`config.mk`:
```
export PLATFORM = asap7
export DESIGN_NAME = task3_resp
export DESIGN_NICKNAME = d
export VERILOG_FILES = /design/src/rtl/task3_resp.sv
export SDC_FILE = /design/constraint.sdc
export NUM_CORES = 1
export LEC_CHECK = 0
export BUFFER_PORTS_ARGS = -buffer_cell BUFx4_ASAP7_75t_R
export CORE_MARGIN = 2.5
export CORE_UTILIZATION = 33
export CORNER = WC
export CTS_CLUSTER_SIZE = 28
export DETAILED_ROUTE_END_ITERATION = 12
export GPL_TIMING_DRIVEN = 0
export PLACE_DENSITY = 0.48
export SLEW_MARGIN = 15
export SYNTH_ARGS = -nofsm -noshare
export SYNTH_HDL_FRONTEND = slang
export SYNTH_SLANG_ARGS = --single-unit
```
`constraint.sdc`:
```
# times in ps, capacitances in fF
create_clock -name clk -period 410 [get_ports clk]
set_clock_uncertainty 20 [all_clocks]
set_input_delay 41 -clock clk [delete_from_list [all_inputs] [get_ports clk]]
set_output_delay 41 -clock clk [all_outputs]
set_load 5 [all_outputs]
```
`src/rtl/task3_resp.sv`:
```
// Responder for the task3 protocol: a fixed-length transaction engine with abort/retry
// signalling, plus an independent four-phase req/ack responder with a programmable delay.
module task3_resp #(
  parameter int unsigned LEN     = 4,
  parameter int unsigned ACK_DLY = 2,
  parameter bit          IRQ_EN  = 1'b1
) (
  input  logic clk,
  input  logic rst,
  input  logic enable,
  input  logic start,
  input  logic stop,
  input  logic req,
  output logic rdy,
  output logic endd,
  output logic status_valid,
  output logic interrupt,
  output logic er,
  output logic rt,
  output logic ack
);

  typedef enum logic [1:0] {IDLE, BUSY, DONE, ERR} state_e;

  localparam logic [7:0] LEN_M1    = 8'(LEN - 1);
  localparam logic [3:0] ACK_DLY_W = 4'(ACK_DLY);

  state_e     state_q, state_d;
  logic [7:0] cnt_q, cnt_d;
  logic [3:0] wait_q, wait_d;
  logic       endd_q, endd_d;
  logic       sv_q, sv_d;
  logic       irq_q, irq_d;
  logic       er_q, er_d;
  logic       rt_q, rt_d;
  logic       ack_q, ack_d;

  assign rdy = (state_q == IDLE) && enable;

  always_comb begin
    state_d = state_q;
    cnt_d   = cnt_q;
    rt_d    = rt_q;
    case (state_q)
      IDLE: begin
        if (start && enable) begin
          state_d = BUSY;
          cnt_d   = LEN_M1;
          rt_d    = 1'b0;
        end
      end
      BUSY: begin
        if (stop)               state_d = ERR;
        else if (cnt_q == 8'd0) state_d = DONE;
        else                    cnt_d = cnt_q - 8'd1;
      end
      DONE:    state_d = IDLE;
      ERR: begin
        state_d = IDLE;
        rt_d    = 1'b1;
      end
      default: state_d = IDLE;
    endcase

    endd_d = (state_d == DONE);
    sv_d   = endd_d;
    irq_d  = endd_d & IRQ_EN;
    // A violation on the completing edge is dropped so er never overlaps endd;
    // one on a stop edge merges into the single ERR pulse.
    er_d   = (state_d == ERR) || ((state_q == BUSY) && start && (state_d == BUSY));
  end

  always_comb begin
    wait_d = wait_q;
    ack_d  = ack_q;
    if (ack_q) begin
      if (!req) ack_d = 1'b0;
    end else if (req) begin
      if (wait_q == ACK_DLY_W) begin
        ack_d  = 1'b1;
        wait_d = 4'd0;
      end else begin
        wait_d = wait_q + 4'd1;
      end
    end else begin
      wait_d = 4'd0;
    end
  end

  always_ff @(posedge clk) begin
    if (rst) begin
      state_q <= IDLE;
      cnt_q   <= 8'd0;
      wait_q  <= 4'd0;
      endd_q  <= 1'b0;
      sv_q    <= 1'b0;
      irq_q   <= 1'b0;
      er_q    <= 1'b0;
      rt_q    <= 1'b0;
      ack_q   <= 1'b0;
    end else begin
      state_q <= state_d;
      cnt_q   <= cnt_d;
      wait_q  <= wait_d;
      endd_q  <= endd_d;
      sv_q    <= sv_d;
      irq_q   <= irq_d;
      er_q    <= er_d;
      rt_q    <= rt_d;
      ack_q   <= ack_d;
    end
  end

  assign endd         = endd_q;
  assign status_valid = sv_q;
  assign interrupt    = irq_q;
  assign er           = er_q;
  assign rt           = rt_q;
  assign ack          = ack_q;

endmodule

```
# Yosys cells after proc, flatten, opt, wreduce, memory -nomap -nowiden
# Cells that the tools add are included.
totals:
  register_bits: 18
  out_inout_bits: 7
  word_cells: 47
  in_bits: 6
op_classes:
  n_reduce_logical: 12
  mux: 16
  n_eq_ne: 10
  n_addsub: 2
ops:
  columns: ["operator", "n"]
  rows:
  - ["$mux W8", 3]
  - ["$pmux W8 S2", 1]
  - ["$eq A2 B2 Y1 const B", 4]
  - ["$logic_not A8 Y1", 1]
  - ["$mux W4", 2]
  - ["$sub A8 B1 Y8 const B", 1]
  - ["$mux W2", 3]
  - ["$pmux W2 S3", 1]
  - ["$mux W1", 5]
  - ["$add A4 B1 Y4 const B", 1]
  - ["$eq A2 B1 Y1 const B", 2]
  - ["$eq A4 B2 Y1 const B", 1]
  - ["$logic_and A1 B1 Y1", 4]
  - ["$ne A2 B2 Y1 const B", 2]
  - ["$reduce_and A4 Y1", 1]
  - ["$reduce_bool A2 Y1", 2]
  - ["$logic_not A2 Y1", 1]
  - ["$ne A2 B1 Y1 const B", 1]
  - ["$pmux W1 S2", 1]
  - ["$reduce_and A2 Y1", 1]
  - ["$reduce_or A2 Y1", 1]
  - ["$logic_or A1 B1 Y1", 1]

# Longest topological paths before layout
# Gate-level depths: netlist of the first run.
depth:
  depth_word: 7
  mapped_depth: 7
  mapped_depth_nobuf: 4

# Worst setup path after synthesis of the first run
# No wires, ideal clock.
synth_timing:
  path_kind: "reg-to-reg"
  from: "register ack_q, in the netlist ack"
  to: "register wait_q[3]"
  setup_ps: 26.9
  path_stages_with_launch: 6
  synth_period_minus_slack_ps: 362.8
  arrival_ps: 316.0
  setup_slack_ps: 47.2
  n_path_buf: 1
  required_ps: 363.1
  cell_sequence: "DFFHQNx1 -> INVx2 -> OR3x1 -> XOR2x2 -> OA211x2 -> BUFx6f"
synth_rtl:
  columns: ["item", "line", "text"]
  rows:
  - ["from (decl)", "36", "logic ack_q, ack_d;"]
  - ["from (signal assigned)", "110", "ack_q <= ack_d;"]
  - ["to (signal assigned)", "104", "wait_q <= wait_d;"]
  - ["to (decl)", "30", "logic [3:0] wait_q, wait_d;"]

# Final worst setup path of the first run
layout_timing:
  from: "register cnt_q[0]"
  to: "register cnt_q[6]"
layout_via:
  elab_chain_cells: 4
  word_cells_on_any_way: 7
  cone_classes: "1 x add/sub; 1 x eq/ne; 3 x mux; 2 x reduce/logical"
layout_lines:
  columns: ["item", "line", "text"]
  rows:
  - ["from (decl)", "29", "logic [7:0] cnt_q, cnt_d;"]
  - ["from (signal assigned)", "103", "cnt_q <= cnt_d;"]
  - ["$sub A8 B1 Y8", "55", "else cnt_d = cnt_q - 8'd1;"]
  - ["$mux W8", "54", "else if (cnt_q == 8'd0) state_d = DONE;"]
  - ["$mux W8", "53", "if (stop) state_d = ERR;"]
  - ["$pmux W8 S2", "44", "case (state_q)"]
# Parallel ways exist; a longest one is shown, timed or not. The select of a mux whose other input is x is not followed.
# A chain may end at the register's enable or synchronous reset.

==> impl_results.md, run 1 <==
* Routed via count at approximately 1100
* Share of post-route cells with drive strength above 1 at 40.6%
* CP Cell Sequence: AND4x2, AND3x1, AND3x1, AO221x2
* M3 Use GR at 4.00%
* P_leak at 0.236 µW
* DR WL M4 at ~21 µm
* Fin crit share at approximately nine tenths
* FMAX at between 2000 and 3000 MHz
* Largest stage delay, worst path at 109 ps
* Syn Area/Cell at between 0.1 and 0.15 µm²
* CP Capture Type: flop
* CORE AREA at slightly above 40 µm²
* Final Hold Viols at 0
* Synth Warn # at 1
* Internal reg-to-reg setup slack at 45 ps
* Synth-to-Final Area Change at 22.0%
* CP max FO at 5
* Clk sink count at 18
* GR Overflow Total at 0
* Final setup violation count at 0
* IO Port Bufs at 11
* Root Driver: BUFx2
* Synth top area share at approximately 36%
* Total GRT Usage at 2.54%
* M2 usage at under 10%
* Final net count at 140
* Grt M4 use at 1.03%
* Dominant synthesized flop cell: DFFHQNx1
* FF+latch count, synth at 18
* Worst EP required at 444 ps
* Setup TNS at 0 ps
* Cell type with the largest total area after synthesis: DFFHQNx1
* CP startpoint kind: flop
* Asr flop ratio synth at 0%
* Initial core utilization at between 30% and 40%
* CTS tree: built
* Power density over the cells at between 5000 and 6000 nW/µm²
* HPWL Detailed at 213 µm
* Max IR drop VDD at approximately 1600 µV
* Register area share after synthesis at a little over a third
* Syn nets at 119
* DRT Pass-1 Iters at 2
* Unique masters post-synth at 29
* Bufs on Longest Clock Path at 2
* Worst path most repeated cell: AND3x1
* Max-slew headroom at the worst pin at 70.9%
* Min Tclk post-route at around 360 ps
* Final routed DRC violation total at 0
* Die Y-Extent at ~12 µm
* Largest net degree at the start of global routing at 11
* Critical path arrival at between 300 and 400 ps
* Site Rows at 23
* Worst slew pin tran at ~93 ps
* Number of max-cap violations at 0
* Area after DPL at 16.9 µm²
* First-pass GRT wire length at between 400 and 500 µm
* Final WL at 283 µm
* Routed wl M3 at approximately 120 µm
* Busiest grt layer: M2
* Ant diodes at 0
* Netlist Area Pre-Place at 14.4 µm²
* CP max stage cell: DFFHQNx1
* RSZ-0062 raised after global routing: no
* I/O pin count at 13
* Vias in the first global route at 934
* Fin area at approximately 18 µm²
* Final Slew Violations at 0
* Status: finished, final reports clean
* Worst-Skew Late Latency at around 70 ps
* Setup CP Type: reg2reg
* Routability Congestion at about 0.47
* Dominant cells by area after synthesis: DFFHQNx1 36%, OA21x2 5.0%, OR3x1 4.3%
* Die area at 135 µm²
* Worst hold path class: in2reg
* Clk slew on worst S/H paths at 51 ps
* M2 WL at about 140 µm
* CTS Buf Count at 3
* DRT iter0 DRCs at 27
* DIE WIDTH at 11.6 µm
* Via density at between 5 and 6
* Mapped Cells at around 110
* Post-cts resize count at 0
* Wire length per cell at between 1.5 and 2 µm
* Antenna viol nets, final at 0
* H-tree levels at 1
routing by layer:
| metal | share of wire (%) | vias up |
|---|---|---|
| M1 | - | 435 |
| M2 | 49 | 573 |
| M3 | 41 | 37 |
| M4 | 7.4 | 9 |
| M5 | 2.5 | 0 |
| M6 | 0 | 0 |
| M7 | 0 | - |
what timing repair did:
action	in CTS	in global routing
hold endpoints to repair	9	0
hold buffers	5	0
setup buffers	0	0
Yosys cell counts, types with 2 or more instances:
| master | number |
|---|---|
| AND5x1 | 2 |
| OA21x2 | 7 |
| DFFHQNx1 | 18 |
| AND2x2 | 5 |
| AO21x1 | 5 |
| AOI211x1 | 2 |
| BUFx3 | 2 |
| OR2x2 | 3 |
| OA211x2 | 2 |
| AND3x1 | 6 |
| AOI21x1 | 3 |
| BUFx6f | 3 |
| AND4x2 | 3 |
| OR4x1 | 2 |
| INVx1 | 12 |
| NOR2x1 | 6 |
| BUFx2 | 3 |
| OR3x1 | 7 |
| AND4x1 | 5 |
| AO221x2 | 2 |
| OAI21x1 | 2 |
| NAND2x1 | 6 |
layout by cell type, fill, tap and decap left out, drive strengths merged, types with 3 or more instances in the layout:
cell type,count
INV,13
AND2,6
BUF,28
OR3,7
NOR2,6
AO21,5
AND3,6
OA21,7
DFFHQN,18
NAND2,7
AOI21,3
AND4,8
OR2,3
flip-flops by register name, summed over array words and instances (netlist names):
| signal | count |
|---|---|
| state_q | 2 |
| ack | 1 |
| interrupt | 1 |
| er | 1 |
| rt | 1 |
| cnt_q | 8 |
| wait_q | 4 |
logic make-up after synthesis:
family | after synthesis | share of synthesized area (%)
simple gates | 47 | 31.1
compound gates | 26 | 21.5
buf+inv | 21 | 9.83
flops | 18 | 36.5
xor+xnor | 1 | 1.11
critical path: cells and delay by family (launching register included):
family / cells / cell delay [ps]
AND/OR/NAND/NOR: 3 / 180
flip-flops: 1 / 109
AO/OA/AOI/OAI: 1 / 41
through the flow:
stage / std cells / utilization (%) / setup WS (ps) / hold WS [ps] / total power [µW]
after CTS: 179 / 43.3 / 42.4 / 4.88 / 89.6
after global placement: 170 / 41.5 / 45.9 / 58.3 / 67.5
after floorplan: 113 / - / 47.2 / 23.9 / 63.2
final: 179 / 43.3 / 45.2 / 6.33 / 88.8
after global routing: 179 / 43.3 / 31.5 / 3.46 / 92.0
after detailed placement: 170 / 41.5 / 46.7 / 58.1 / 67.5
where the power goes:
group / switching, µW / internal [µW] / total (µW)
clock: 13.2 / 9.34 / 22.6
sequential: 1.66 / 42.8 / 44.5
combinational: 11.4 / 10.2 / 21.8
final cells by class:
type                    instances  area, µm²
repair buffers                 16       1.49
plain buffers                   8      0.831
well taps                      46       1.34
multi-input cells              74       7.73
fillers                       217       23.0
flip-flops and latches         18       5.25
clock buffers                   4      0.335
inverters                      13      0.583
path summary, 6_finish.rpt:
| path | startpoint | to | cells past startpoint |
|---|---|---|---|
| worst max-delay path | cnt_q[0] | cnt_q[6] | 4 |
| worst min-delay path | start | state_q[0] | 3 |
| worst max register to register | cnt_q[0] | cnt_q[6] | 4 |
| worst min register to register | cnt_q[7] | cnt_q[7] | 1 |
Power figures use the tool's default switching activity.
==> inputs of run 2 (changes only) <==
--- a/config.mk
+++ b/config.mk
@@ -7,12 +7,12 @@
 export LEC_CHECK = 0
 export BUFFER_PORTS_ARGS = -buffer_cell BUFx4_ASAP7_75t_R
 export CORE_MARGIN = 2.5
-export CORE_UTILIZATION = 33
+export CORE_UTILIZATION = 57
 export CORNER = WC
 export CTS_CLUSTER_SIZE = 28
 export DETAILED_ROUTE_END_ITERATION = 12
 export GPL_TIMING_DRIVEN = 0
-export PLACE_DENSITY = 0.48
+export PLACE_DENSITY = 0.76
 export SLEW_MARGIN = 15
 export SYNTH_ARGS = -nofsm -noshare
 export SYNTH_HDL_FRONTEND = slang
==> impl_results.md, run 2 (synthesized netlist as in run 1, its figures left out) <==
* HPWL Detailed at 209 µm
* Largest net degree at the start of global routing at 11
* Max FFs per register at 8
* Number of max-cap violations at 0
* Largest Register: cnt_q
* Total GRT Usage at between 3 and 4%
* Fin area at about 17 µm²
* Hold depth at 3
* Clk sink count at 18
* Synth-to-Final Area Change at 18.7%
* Routed via count at 1078
* Most frequent cells in the layout: 18 x DFFHQNx1, 12 x INVx1, 11 x BUFx2, 11 x BUFx4
* Vias in the first global route at about 950
* Ant diodes at 0
* Critical path arrival at 394 ps
* Site Rows at 17
* Initial core utilization at a little over three fifths
* Final WL at 270 µm
* Wire length per cell at approximately 1.6 µm
* Worst setup path startpoint: cnt_q[1]
* Finished Layout Cells at between 150 and 200
* CTS Buf Count at 3
* Biggest regs: cnt_q x8, wait_q x4, state_q x2
* Min Tclk post-route at approximately 370 ps
* Post-CTS repair timing setup buffer count at 0
* Internal reg-to-reg setup slack at about 42 ps
* DR WL M4 at between 20 and 25 µm
* DRT iter0 DRCs at between 60 and 70
* Die Y-Extent at approximately 10 µm
* CTS tree: built
* Setup TNS at 0 ps
* Worst EP required at 436 ps
* Reg2Reg Capture Point: cnt_q[6]
* First-pass GRT wire length at roughly 450 µm
* Max-slew headroom at the worst pin at 71.1%
* M2 WL at ~110 µm
* Critical hold path startpoint: start
* Max IR drop VDD at about 2700 µV
* Hold endpoint: state_q[0]
* Bufs on Longest Clock Path at 2
* FMAX at about 2700 MHz
* DIE WIDTH at approximately 10 µm
* Multi-input logic area at 7.73 µm²
* Power density over the cells at ~5000 nW/µm²
* Fin crit share at between 80 and 90%
* DP Cell Count at about 160
* CORE AREA at 22.8 µm²
* Worst reg-to-reg path cell count at 4
* IO Port Bufs at 11
* GR Overflow Total at 0
* DRT Pass-1 Iters at 2
* Worst hold path class: in2reg
* Root Driver: BUFx2
* Antenna viol nets, final at 0
* Top metal layer carrying routed signals: M5
* Routed wl M3 at 125 µm
* I/O pin count at 13
* FF/Latch Area at between 5 and 6 µm²
* CP startpoint kind: flop
* Final setup violation count at 0
* Dpl ws at about 47 ps
* Share of post-route cells with drive strength above 1 at 40.2%
* CP max FO at 5
* Leading cell type in the layout, fill and taps excluded: DFFHQNx1
* Die area at roughly 100 µm²
* Via density at 6.49
* Post-cts resize count at 0
* Routability Congestion at approximately 0.48
* Area after DPL at roughly 17 µm²
* Worst-Skew Late Latency at approximately 66 ps
* Final Slew Violations at 0
* Final routed DRC violation total at 0
* Worst slew pin tran at roughly 92 ps
* Clk slew on worst S/H paths at around 46 ps
* CP Capture Type: flop
* Setup CP Type: reg2reg
* Final net count at 140
* Final worst slack at around 42 ps
* Layout fillers at about 120
* Status: finished, final reports clean
* H-tree levels at 1
* Final Hold Viols at 0
* RSZ-0062 raised after global routing: no
* P_leak at roughly 0.23 µW
* Worst r2r src: cnt_q[1]
run 2: routing by layer:
layer / up-vias / track usage (%)
M5: 0 / 0.856
M4: 9 / 1.86
M7: - / 0
M1: 434 / -
M6: 0 / 0
M2: 582 / 8.03
M3: 53 / 5.84
run 2: stage by stage:
stage               power, µW  util, %  hold WS [ps]
floorplan                63.2        -          23.9
global placement         67.1     72.4          57.3
CTS                      84.0     74.9          6.69
global route             86.3     74.9          4.96
detailed placement       67.4     72.4          58.1
finish                   83.7     74.9          8.49
run 2: how the worst max path moves through the flow:
| stage | end | slack [ps] |
|---|---|---|
| final | cnt_q[6] | 42 |
| after global routing | cnt_q[6] | 32 |
| after floorplan | wait_q[3] | 47 |
| after global placement | cnt_q[6] | 49 |
| after CTS | cnt_q[6] | 43 |
| after detailed placement | cnt_q[6] | 47 |
run 2: final cells by class:
type / count / share of cell area (%)
Buffer: 8 / 4.86
Inverter: 13 / 3.41
Clock buffer: 3 / 1.28
Sequential cell: 18 / 30.7
Multi-Input combinational cell: 74 / 45.2
Timing Repair Buffer: 16 / 8.70
Tap cell: 34 / 5.80
run 2: repair_timing:
action	CTS	global route
setup endpoints to repair	0	0
hold buffers	5	0
hold endpoints to repair	7	0
run 2: report_power, final:
part / internal (µW) / switching, µW
clock: 5.92 / 11.4
sequential: 42.9 / 1.63
combinational: 10.2 / 11.5
total: 58.9 / 24.5
run 2: worst max-delay path, stage by stage, from the launching register on:
cell	delay (ps)
DFFHQNx1	106
AND4x2	80
AND3x1	59
AND3x1	41
AO221x2	42
==> inputs of run 3 (changes only) <==
--- a/config.mk
+++ b/config.mk
@@ -7,12 +7,12 @@
 export LEC_CHECK = 0
 export BUFFER_PORTS_ARGS = -buffer_cell BUFx4_ASAP7_75t_R
 export CORE_MARGIN = 2.5
-export CORE_UTILIZATION = 57
+export CORE_UTILIZATION = 51
 export CORNER = WC
 export CTS_CLUSTER_SIZE = 28
 export DETAILED_ROUTE_END_ITERATION = 12
 export GPL_TIMING_DRIVEN = 0
-export PLACE_DENSITY = 0.76
+export PLACE_DENSITY = 0.72
 export SLEW_MARGIN = 15
 export SYNTH_ARGS = -nofsm -noshare
 export SYNTH_HDL_FRONTEND = slang
==> constraint.sdc (replaced) <==
# times in ps, capacitances in fF
create_clock -name clk -period 300 [get_ports clk]
set_clock_uncertainty 20 [all_clocks]
set_input_delay 30 -clock clk [delete_from_list [all_inputs] [get_ports clk]]
set_output_delay 30 -clock clk [all_outputs]
set_load 5 [all_outputs]
==> impl_results.md, run 3 (synthesized netlist as in run 1, its figures left out) <==
* Max IR drop VDD at 5600 µV
* Routed via count at 1208
* IO Port Bufs at 11
* Most frequent cells in the layout: 32 x BUFx2, 18 x DFFHQNx1, 9 x INVx1, 9 x BUFx3
* Final routed DRC violation total at 0
* Critical path arrival at ~370 ps
* Total GRT Usage at under 10%
* Number of max-cap violations at 0
* Max-slew headroom at the worst pin at slightly above 80%
* Finished Layout Cells at approximately 200
* CP Capture Type: flop
* Routability Congestion at 0.477
* Setup CP Type: reg2reg
* HPWL Detailed at 208 µm
* Leading cell type in the layout, fill and taps excluded: BUFx2
* Area after DPL at between 15 and 20 µm²
* Worst EP required at between 300 and 400 ps
* Antenna viol nets, final at 0
* Status: finished, violations left
* Final worst slack at -34.3 ps
* Wire length per cell at 1.64 µm
* Biggest regs: cnt_q x8, wait_q x4, state_q x2
* Min Tclk post-route at about 330 ps
* CP max FO at 5
* Ant diodes at 0
* Initial core utilization at a little under three fifths
* H-tree levels at 1
* Total power at between 100 and 150 µW
* Fin crit share at 111%
* CP max stage cell: DFFHQNx1
* Final setup violation count at 16
* Via density at 6.13
* Worst-Skew Late Latency at between 60 and 70 ps
* FMAX at 2990 MHz
* Final Slew Violations at 0
* P_leak at slightly below 0.3 µW
* Worst slew pin tran at between 60 and 70 ps
* Vias in the first global route at approximately 1100
* Clk slew on worst S/H paths at 51 ps
* Dpl ws at -54.0 ps
* Final Hold Viols at 0
* RSZ-0062 raised after global routing: yes
* Util after Layout at around four fifths
* Root Driver: BUFx2
* CP Cell Sequence: AND4x2, AND3x4, AND3x1, AO221x2
* CTS tree: built
* Largest net degree at the start of global routing at 11
* DRT iter0 DRCs at 14
* I/O pin count at 13
* DIE WIDTH at 10.3 µm
* DRT Pass-1 Iters at 2
* Share of post-route cells with drive strength above 1 at between 50 and 60%
* Die area at between 100 and 150 µm²
* Power density over the cells at roughly 6600 nW/µm²
* Fin area at approximately 20 µm²
* CTS Buf Count at 3
* Bufs on Longest Clock Path at 2
* Final WL at about 320 µm
* Final net count at around 170
* Synth-to-Final Area Change at 39.7%
* DP Cell Count at 160
* Largest Register: cnt_q
* CP delay by family, top: simple AND/OR/NAND/NOR gates
* Failing checks: setup timing
* First-pass GRT wire length at a little over 500 µm
* GR Overflow Total at 0
* CP startpoint kind: flop
* Max FFs per register at 8
* Largest stage delay, worst path at 95 ps
* CORE AREA at 25.5 µm²
* Clk sink count at 18
* Worst hold path class: in2reg
* Die Y-Extent at 10.3 µm
* Site Rows at 18
* Bufs and invs on worst path at 0
==> run 3: cell type report <==
| cell class | instances | area [µm²] |
|---|---|---|
| fillers | 117 | 5.35 |
| plain buffers | 5 | 0.452 |
| multi-input cells | 74 | 8.14 |
| flip-flops and latches | 18 | 5.25 |
| well taps | 36 | 1.05 |
| repair buffers | 47 | 4.21 |
| clock buffers | 4 | 0.335 |
| inverters | 13 | 0.671 |
==> run 3: final timing paths <==
kind                            cells after the start         to  slack (ps)      from
worst max register to register                      4   cnt_q[6]         -34  cnt_q[0]
worst min-delay path                                4  interrupt           6      stop
worst max-delay path                                4   cnt_q[6]         -34  cnt_q[0]
worst min register to register                      1   cnt_q[7]          60  cnt_q[7]
==> run 3: repair_timing <==
action / 4_1_cts / 5_1_grt
endpoints found under the hold margin: 9 / 1
hold buffers: 5 / 1
resized for setup: 18 / 8
setup endpoints to repair: 17 / 21
setup buffers: 22 / 8
pin swaps: 12 / 14
==> run 3: worst reg2reg max path, stage by stage (launching register included) <==
cell and delay, ps:
DFFHQNx1 95, AND4x2 77, AND3x4 51, AND3x1 36
AO221x2 40
==> run 3: through the flow <==
| step | TNS, ps | hold WS, ps |
|---|---|---|
| floorplan | -204 | 12.9 |
| global placement | -348 | 45.6 |
| detailed placement | -392 | 46.2 |
| CTS | -251 | 0.0278 |
| global route | -342 | 5.72 |
| finish | -259 | 6.22 |
==> run 3: layer usage <==
| metal | vias up | wire (µm) | GRT usage, % |
|---|---|---|---|
| M7 | - | 0 | 0 |
| M6 | 0 | 0 | 0 |
| M5 | 0 | 7 | 0.673 |
| M4 | 8 | 31 | 1.74 |
| M3 | 71 | 146 | 6.52 |
| M2 | 638 | 137 | 8.50 |
| M1 | 491 | - | - |
==> run 3: where the power goes <==
part           internal, µW  total [µW]  switching, µW
registers              58.5        59.7           1.17
logic                  22.5        43.1           20.4
clock network          12.8        30.7           17.9
total                  93.7         134           39.5
